==> src/rtl/add_rc_pkg.sv <==
`default_nettype none
// ============================================================================
// Module      : add_rc_pkg
// Description : Shared types and constants for the addRC round-constant pass.
//               Holds the controller state encoding and the datapath geometry.
// Revision    : 1.0 - initial release
// ============================================================================
package add_rc_pkg;

    localparam int NUM_SLICES = 64;   // slices per state pass
    localparam int SLICE_W    = 25;   // bits per slice (5x5 lanes)
    localparam int ROUND_W    = 5;    // width of the round index
    localparam int NUM_ROUNDS = 24;   // legal rounds are 0..NUM_ROUNDS-1

    typedef enum logic [2:0] {
        ST_IDLE  = 3'd0,
        ST_INIT  = 3'd1,
        ST_READ  = 3'd2,
        ST_LOAD  = 3'd3,
        ST_XOR   = 3'd4,
        ST_WRITE = 3'd5,
        ST_DONE  = 3'd6
    } state_t;

endpackage
`default_nettype wire

==> src/rtl/add_rc_controller_if.sv <==
`default_nettype none
// ============================================================================
// Module      : add_rc_controller_if
// Description : Handshake and datapath-control bundle of the addRC controller.
//               master : host/datapath side (drives start, abort, round_idx,
//                        cnt_co_64; observes strobes and status)
//               slave  : controller side
// Ports       : start, abort, round_idx[4:0], cnt_co_64            (to ctrl)
//               cnt_rst_64, cnt_en_64, inreg_en, xor_en, mem_rd_en,
//               mem_wr_en, round_q[4:0], ready, busy, done, err  (from ctrl)
// Revision    : 1.0 - initial release
// ============================================================================
interface add_rc_controller_if;
    import add_rc_pkg::*;

    logic               start;
    logic               abort;
    logic [ROUND_W-1:0] round_idx;
    logic               cnt_co_64;

    logic               cnt_rst_64;
    logic               cnt_en_64;
    logic               inreg_en;
    logic               xor_en;
    logic               mem_rd_en;
    logic               mem_wr_en;
    logic [ROUND_W-1:0] round_q;
    logic               ready;
    logic               busy;
    logic               done;
    logic               err;

    modport master (
        output start, abort, round_idx, cnt_co_64,
        input  cnt_rst_64, cnt_en_64, inreg_en, xor_en, mem_rd_en, mem_wr_en,
        input  round_q, ready, busy, done, err
    );

    modport slave (
        input  start, abort, round_idx, cnt_co_64,
        output cnt_rst_64, cnt_en_64, inreg_en, xor_en, mem_rd_en, mem_wr_en,
        output round_q, ready, busy, done, err
    );

endinterface
`default_nettype wire

==> src/rtl/add_rc_controller.sv <==
`default_nettype none
// ============================================================================
// Module      : add_rc_controller
// Description : Sequencer for one addRC pass over the state memory. Each slice
//               is walked READ -> LOAD -> XOR -> WRITE; the slice counter lives
//               in the datapath and reports its last slice on cnt_co_64.
// Ports       : clk        - rising-edge clock
//               rst        - synchronous active-high reset
//               bus        - add_rc_controller_if.slave (handshake + strobes)
// Revision    : 1.0 - initial release
// ============================================================================
module add_rc_controller
    import add_rc_pkg::*;
#(
    parameter int NUM_SLICES = add_rc_pkg::NUM_SLICES,
    parameter int NUM_ROUNDS = add_rc_pkg::NUM_ROUNDS
) (
    input  wire logic            clk,
    input  wire logic            rst,
    add_rc_controller_if.slave   bus
);

    // Round limit held one bit wider than the index so NUM_ROUNDS = 2**ROUND_W fits.
    localparam logic [ROUND_W:0] c_ROUND_LIMIT = NUM_ROUNDS[ROUND_W:0];

    if (NUM_SLICES < 1 || NUM_ROUNDS < 1 || NUM_ROUNDS > (1 << ROUND_W)) begin : g_param_check
        $error("add_rc_controller: NUM_SLICES/NUM_ROUNDS out of range");
    end

    state_t             r_state;
    state_t             w_state_nxt;
    logic [ROUND_W-1:0] r_round;
    logic               r_err;
    logic               w_round_legal;
    logic               w_accept;
    logic               w_reject;

    assign w_round_legal = ({1'b0, bus.round_idx} < c_ROUND_LIMIT);
    assign w_accept      = (r_state == ST_IDLE) && bus.start &&  w_round_legal;
    assign w_reject      = (r_state == ST_IDLE) && bus.start && !w_round_legal;

    always_ff @(posedge clk) begin
        if (rst) begin
            r_state <= ST_IDLE;
            r_round <= '0;
            r_err   <= 1'b0;
        end else begin
            r_state <= w_state_nxt;
            // err is a single-cycle pulse following a rejected start.
            r_err   <= w_reject;
            if (w_accept) begin
                r_round <= bus.round_idx;
            end
        end
    end

    always_comb begin
        w_state_nxt    = r_state;
        bus.cnt_rst_64 = 1'b0;
        bus.cnt_en_64  = 1'b0;
        bus.inreg_en   = 1'b0;
        bus.xor_en     = 1'b0;
        bus.mem_rd_en  = 1'b0;
        bus.mem_wr_en  = 1'b0;
        bus.ready      = 1'b0;
        bus.busy       = 1'b0;
        bus.done       = 1'b0;

        case (r_state)
            ST_IDLE: begin
                bus.ready = 1'b1;
                if (w_accept) begin
                    w_state_nxt = ST_INIT;
                end
            end
            ST_INIT: begin
                bus.cnt_rst_64 = 1'b1;
                w_state_nxt    = ST_READ;
            end
            ST_READ: begin
                bus.mem_rd_en = 1'b1;
                w_state_nxt   = ST_LOAD;
            end
            ST_LOAD: begin
                bus.inreg_en = 1'b1;
                w_state_nxt  = ST_XOR;
            end
            ST_XOR: begin
                bus.xor_en  = 1'b1;
                w_state_nxt = ST_WRITE;
            end
            ST_WRITE: begin
                bus.mem_wr_en = 1'b1;
                // Counter is left parked on the last slice when the pass ends.
                if (bus.cnt_co_64) begin
                    w_state_nxt = ST_DONE;
                end else begin
                    bus.cnt_en_64 = 1'b1;
                    w_state_nxt   = ST_READ;
                end
            end
            ST_DONE: begin
                bus.done    = 1'b1;
                w_state_nxt = ST_IDLE;
            end
            default: begin
                w_state_nxt = ST_IDLE;
            end
        endcase

        // Abort only redirects the next state; this cycle's strobes still go out.
        if (r_state != ST_IDLE) begin
            bus.busy = 1'b1;
            if (bus.abort) begin
                w_state_nxt = ST_IDLE;
            end
        end
    end

    assign bus.round_q = r_round;
    assign bus.err     = r_err;

endmodule
`default_nettype wire
==> src/flat_wrapper.sv <==
// flat-port wrapper written by rule: the top's interface ports become plain ports
module add_rc_controller_flat import add_rc_pkg::*;
#(
    parameter int NUM_SLICES = add_rc_pkg::NUM_SLICES,
    parameter int NUM_ROUNDS = add_rc_pkg::NUM_ROUNDS
)
  (clk, rst, bus_start, bus_abort, bus_round_idx, bus_cnt_co_64, bus_cnt_rst_64, bus_cnt_en_64, bus_inreg_en, bus_xor_en, bus_mem_rd_en, bus_mem_wr_en, bus_round_q, bus_ready, bus_busy, bus_done, bus_err);
  add_rc_controller_if bus_i ();
  input  wire logic clk;
  input  wire logic rst;
  input wire logic [$bits(bus_i.start)-1:0] bus_start;
  input wire logic [$bits(bus_i.abort)-1:0] bus_abort;
  input wire logic [$bits(bus_i.round_idx)-1:0] bus_round_idx;
  input wire logic [$bits(bus_i.cnt_co_64)-1:0] bus_cnt_co_64;
  output wire logic [$bits(bus_i.cnt_rst_64)-1:0] bus_cnt_rst_64;
  output wire logic [$bits(bus_i.cnt_en_64)-1:0] bus_cnt_en_64;
  output wire logic [$bits(bus_i.inreg_en)-1:0] bus_inreg_en;
  output wire logic [$bits(bus_i.xor_en)-1:0] bus_xor_en;
  output wire logic [$bits(bus_i.mem_rd_en)-1:0] bus_mem_rd_en;
  output wire logic [$bits(bus_i.mem_wr_en)-1:0] bus_mem_wr_en;
  output wire logic [$bits(bus_i.round_q)-1:0] bus_round_q;
  output wire logic [$bits(bus_i.ready)-1:0] bus_ready;
  output wire logic [$bits(bus_i.busy)-1:0] bus_busy;
  output wire logic [$bits(bus_i.done)-1:0] bus_done;
  output wire logic [$bits(bus_i.err)-1:0] bus_err;
  assign bus_i.start = bus_start;
  assign bus_i.abort = bus_abort;
  assign bus_i.round_idx = bus_round_idx;
  assign bus_i.cnt_co_64 = bus_cnt_co_64;
  assign bus_cnt_rst_64 = bus_i.cnt_rst_64;
  assign bus_cnt_en_64 = bus_i.cnt_en_64;
  assign bus_inreg_en = bus_i.inreg_en;
  assign bus_xor_en = bus_i.xor_en;
  assign bus_mem_rd_en = bus_i.mem_rd_en;
  assign bus_mem_wr_en = bus_i.mem_wr_en;
  assign bus_round_q = bus_i.round_q;
  assign bus_ready = bus_i.ready;
  assign bus_busy = bus_i.busy;
  assign bus_done = bus_i.done;
  assign bus_err = bus_i.err;
  add_rc_controller #(.NUM_SLICES(NUM_SLICES), .NUM_ROUNDS(NUM_ROUNDS)) u_core (.clk(clk), .rst(rst), .bus(bus_i));
endmodule
==> config.mk <==
export PLATFORM = asap7
export DESIGN_NAME = add_rc_controller_flat
export DESIGN_NICKNAME = d
export VERILOG_FILES = /design/src/rtl/add_rc_pkg.sv /design/src/rtl/add_rc_controller_if.sv /design/src/rtl/add_rc_controller.sv /design/src/flat_wrapper.sv
export SDC_FILE = /design/constraint.sdc
export NUM_CORES = 1
export LEC_CHECK = 0
export BUFFER_PORTS_ARGS = -buffer_cell BUFx3_ASAP7_75t_R
export CAP_MARGIN = 20
export CORE_MARGIN = 1
export CORE_UTILIZATION = 35
export CORNER = BC
export CTS_BUF_LIST = BUFx8_ASAP7_75t_R
export DETAILED_ROUTE_END_ITERATION = 16
export RECOVER_POWER = 100
export REMOVE_ABC_BUFFERS = 1
export SLEW_MARGIN = 20
export SYNTH_ARGS = -nofsm -noshare
export SYNTH_HDL_FRONTEND = slang
export SYNTH_SLANG_ARGS = --single-unit
==> constraint.sdc <==
# times in ps, capacitances in fF
create_clock -name clk -period 160 [get_ports clk]
set_input_delay 24 -clock clk [delete_from_list [all_inputs] [get_ports clk]]
set_output_delay 24 -clock clk [all_outputs]
set_load 1 [all_outputs]
==> results of run 1 <==
==> layer usage <==
metal  vias to the layer above  global-route usage, %  share of wire, %
M7                           -                      0                 0
M6                           0                      0                 0
M5                           0                   3.24               7.1
M4                          13                   2.45                11
M3                          53                   9.80                47
M2                         320                   8.31                35
M1                         262                      -                 -
==> logic make-up (layout without fill, tap and decap cells) <==
| group | after synthesis | count (layout) | share of synthesized area, % |
|---|---|---|---|
| buffers and inverters | 18 | 51 | 15.2 |
| flip-flops | 9 | 9 | 38.6 |
| AND/OR/NAND/NOR | 17 | 17 | 22.7 |
| AO/OA/AOI/OAI | 14 | 14 | 23.4 |
==> cells in the final DEF (no fill, tap or decap), types with 2 or more instances in the layout <==
| cell | count |
|---|---|
| OA211x2 | 4 |
| AND3x1 | 8 |
| INVx3 | 2 |
| DFFHQNx1 | 9 |
| INVx1 | 14 |
| BUFx3 | 23 |
| OA21x2 | 2 |
| BUFx8 | 3 |
| AO32x1 | 2 |
| AO21x1 | 4 |
| BUFx2 | 8 |
| NAND2x1 | 3 |
==> area by class of cell <==
cell class / instances / share of cell area (%)
Inverter: 15 / 6.59
Multi-Input combinational cell: 31 / 30.0
Tap cell: 32 / 8.61
Sequential cell: 9 / 24.2
Clock inverter: 1 / 0.404
Clock buffer: 3 / 4.85
Timing Repair Buffer: 32 / 25.3
==> flip-flops by register name (all words and copies together), names as in the netlist <==
name                cells
u_core.bus.round_q      5
u_core.r_state          3
u_core.bus.err          1
==> worst paths after layout <==
path                          from                     to  cells past startpoint
max              u_core.r_state[2]          bus_cnt_en_64                      4
min                            rst  u_core.bus.round_q[3]                      2
max reg2reg      u_core.r_state[1]  u_core.bus.round_q[0]                      5
min reg2reg  u_core.bus.round_q[3]  u_core.bus.round_q[3]                      1
==> critical path: stages (launching register included) <==
cell and delay, ps:
DFFHQNx1 38, BUFx3 22, OR4x1 25, INVx1 7, BUFx3 12
==> metrics by stage <==
step	area, µm²	TNS, ps	hold slack, ps
2_1_floorplan	6.42	0	20.7
3_3_place_gp	9.80	0	34.8
3_5_place_dp	9.80	0	34.5
4_1_cts	10.7	-0.00167	1.01
5_1_grt	10.8	-8.60	1.99
6_report	10.8	0	0.722
==> power breakdown <==
group	leakage [nW]	switching, mW	internal, mW
Sequential	1.46	0.00230	0.0942
Clock	0.473	0.0329	0.0859
Combinational	5.38	0.0282	0.0378
==> what timing repair did <==
action                                  CTS  global route
gates resized for setup                   2             5
setup buffers                             2             1
endpoints found under the setup margin    5             6
gates cloned                              1             0
==> reports/qor.yml, run 1 <==
pre_cts_slack_ps: 18.6
ys_ff_latch: 9
dp_hpwl_um: 120
cts_max_path_buffers: 2
dieArea_um2: 41.0
syn_area_per_cell_um2: 0.117
power_per_cell_area_mw_per_mm2: 26000
vias_per_cell: 5.27
synth-seq-area-share_pct: 38.6
drt_iter0_drc: 8
place_congestion: 0.484
m3_length_um: 73
synth_ff_type: "DFFHQNx1"
synth_cell_type_count: 17
routedWlPerCell_um: 1.26
synth.yosys.warnings: 1
fin_ws_ps: 0.708
yosysMostFrequentCell: "INVx1"
crit_fanout: 7
cts_buffers: 3
rsz0062_at_grt: "true"
crit_required_ps: 136
grt_use_total_pct: 4.85
max_cap_violations: 0
die_h_um: 6.41
grt_max_degree: 8
hold_viol: 0
drive_above_1_share_pct: 51.6
wl_m2_um: 54
status: "finished, final reports clean"
antenna_left: 0
fin_crit_ps: 159
synth_cells: 58
syn_to_final_growth_pct: 59.4
rrSetupSlack_ps: 10
clk_latency_ps: 32
peakVddDrop_uv: 5290
period_share_pct: 99.6
fin_nets: 102
clk_pin_slew_ps: 8
synth_common_cells: "INVx1 (15), AND3x1 (9), DFFHQNx1 (9), AO21x1 (4), OA211x2 (4)"
max_freq_ghz: 6.28
crit_arrival_ps: 135
crit_type: "reg2out"
ff_latch_area_um2: 2.62
synth_top_area_cell: "DFFHQNx1"
drc: 0
io_buffers: 24
synth_top_area_share_pct: 38.6
max-slew-margin-rel_pct: 89.9
skew_ps: 0.670
ys_top_cells_by_area: "DFFHQNx1 (39%), AND3x1 (12%), INVx1 (9.7%), OA211x2 (6.9%), AO21x1 (5.2%)"
cts-htree-levels: 1
grt_pass1_wl_um: 249
n_antenna_cell: 0
finalSetupViolations: 0
synthArstFlopShare_pct: 0
drv_slew: 0
overflow: 0
cts_hold_buf: 0
finalPower_mw: 0.281
netlist_area_um2: 6.79
critPathLaunchType: "flip-flop"
route.vias.total: 648
clock_sink_count: 9
grt_pass1_vias: 671
fp-row-count: 16
cts_tree: "done"
power.leakage_nw: 7.31
hold_path_class: "in2reg"
core-area_um2: 18.9
start_util_pct: 36.0
chipWidth_um: 6.41
final_util_pct: 57.3
cts_root_buf: "BUFx8"
first_pass_iters: 2
fillCellCount: 111
final_cells: 123
drt-total-wl_um: 155
route.m4.wl_um: 17
end_kind: "output pin"
ios: 25
placedCellCount: 115
multi_input_area_um2: 3.25
tightest_slew_ps: 32.3
Power figures use the tool's default switching activity.
==> run 2: changes to the inputs <==
--- a/config.mk
+++ b/config.mk
@@ -12,7 +12,6 @@
 export CORNER = BC
 export CTS_BUF_LIST = BUFx8_ASAP7_75t_R
 export DETAILED_ROUTE_END_ITERATION = 16
-export RECOVER_POWER = 100
 export REMOVE_ABC_BUFFERS = 1
 export SLEW_MARGIN = 20
 export SYNTH_ARGS = -nofsm -noshare
==> run 2 against run 1 <==
Clock skew about the same. Combinational power increased by 3.5%. Total power increased by 0.80%. Clock power about the same. Fmax about the same. Sequential cell count unchanged. Critical path depth unchanged. Via count unchanged. Non-clock buffer count unchanged. Setup slack about the same. Final cell count unchanged. Die area unchanged. Critical path type unchanged. Critical endpoint unchanged. Largest power group unchanged.
==> reports/qor.yml, run 2 (synthesis gave the netlist of run 1 again) <==
layout_commonest_cell: "BUFx3"
chipWidth_um: 6.41
largest_register_ffs: 5
path_cells: "BUFx3 > OR4x1 > INVx1 > BUFx3"
first_pass_iters: 2
placedCellCount: 115
slowest_delay_ps: 38
layout_common_cells: "BUFx3 (30), INVx1 (14), DFFHQNx1 (9)"
place_congestion: 0.484
dieArea_um2: 41.0
drt-total-wl_um: 155
r2r-start: "u_core.r_state[1]"
critPathLaunchType: "flip-flop"
fp-row-count: 16
clk_latency_ps: 32
final_util_pct: 57.9
crit_slowest_cell: "DFFHQNx1"
drv_slew: 0
clk_pin_slew_ps: 8
cts_max_path_buffers: 2
fin_ws_ps: 0.700
fin_nets: 102
cts_buffers: 3
dp_hpwl_um: 120
min_from: "rst"
clock_sink_count: 9
hold_viol: 0
drt_iter0_drc: 8
max_cap_violations: 0
overflow: 0
timing.setup.tns_ps: 0
n_antenna_cell: 0
worstSetupStartpoint: "u_core.r_state[2]"
cts_hold_buf: 0
max-slew-margin-rel_pct: 89.7
max_freq_ghz: 6.28
io_buffers: 24
p_int_mw: 0.220
grt_pass1_vias: 671
end_kind: "output pin"
rsz0062_at_grt: "true"
hold_path_class: "in2reg"
fin_crit_ps: 159
cts_root_buf: "BUFx8"
route.vias.total: 648
ff_latch_area_um2: 2.62
drive_above_1_share_pct: 51.6
finalSetupViolations: 0
grt_use_total_pct: 4.85
status: "finished, final reports clean"
syn_to_final_growth_pct: 61.0
crit_fanout: 7
fillCellCount: 110
vias_per_cell: 5.27
p_seq_share_pct: 34.0
cts-htree-levels: 1
crit_arrival_ps: 135
crit_required_ps: 136
tightest_slew_ps: 33.0
antenna_left: 0
ios: 25
core-area_um2: 18.9
dpl_cell_area_um2: 9.80
finalPower_mw: 0.284
start_util_pct: 36.0
p_switching_mw: 0.0636
power_per_cell_area_mw_per_mm2: 25900
drc: 0
routedWlPerCell_um: 1.26
power.leakage_nw: 7.50
final_cells: 123
grt_pass1_wl_um: 249
period_share_pct: 99.6
holdWs_ps: 0.715
cpMostUsedCell: "BUFx3"
crit_buf_inv: 3
critical_path.top_delay_family: "buffers and inverters"
crit_type: "reg2out"
cts_tree: "done"
peakVddDrop_uv: 5300
combPwrFrac_pct: 24.1
final_area_um2: 10.9
skew_ps: 0.675
p_sw_share_pct: 22.4
clock_power_share_pct: 41.9
multi_input_area_um2: 3.25
die_h_um: 6.41
pre_cts_slack_ps: 18.6
grt_max_degree: 8
## run 2: power by group through the flow
stage / Combinational, mW / Sequential, mW / Clock, mW
final: 0.0683 / 0.0965 / 0.119
after global routing: 0.0712 / 0.0968 / 0.124
after CTS: 0.0673 / 0.0965 / 0.120
after detailed placement: 0.0616 / 0.0988 / 0
after global placement: 0.0615 / 0.0987 / 0
after floorplan: 0.0316 / 0.101 / 0
## run 2: layout make-up
cell class	instances	area share [%]
flip-flops and latches	9	24.0
well taps	32	8.53
multi-input cells	31	29.7
clock buffers	3	4.80
clock inverters	1	0.400
inverters	15	6.53
repair buffers	32	26.0
## run 2: metal layers
metal	routed length, µm	global-route usage (%)	vias up
M1	-	-	262
M2	52	8.31	320
M3	72	9.80	53
M4	19	2.45	13
M5	11	3.24	0
M6	0	0	0
M7	0	0	-
## run 2: worst register-to-register path: cells and delay by family (launching register included)
| family | cells | stage delay (ps) |
|---|---|---|
| AO/OA/AOI/OAI | 2 | 33 |
| AND/OR/NAND/NOR | 1 | 27 |
| flip-flops | 1 | 39 |
| buffers and inverters | 2 | 39 |
## run 2: path summary, 6_finish.rpt
path                            cells after the start               endpoint  slack (ps)
worst max-delay path                                4          bus_cnt_en_64         0.7
worst min-delay path                                2  u_core.bus.round_q[3]         0.7
worst max register to register                      5  u_core.bus.round_q[0]          13
worst min register to register                      1  u_core.bus.round_q[3]          39
## run 2: what timing repair did
item                       CTS  global route
hold endpoints to repair     0             0
setup buffers                2             1
setup endpoints to repair    5             6
gates cloned                 1             0
resized for setup            2             5
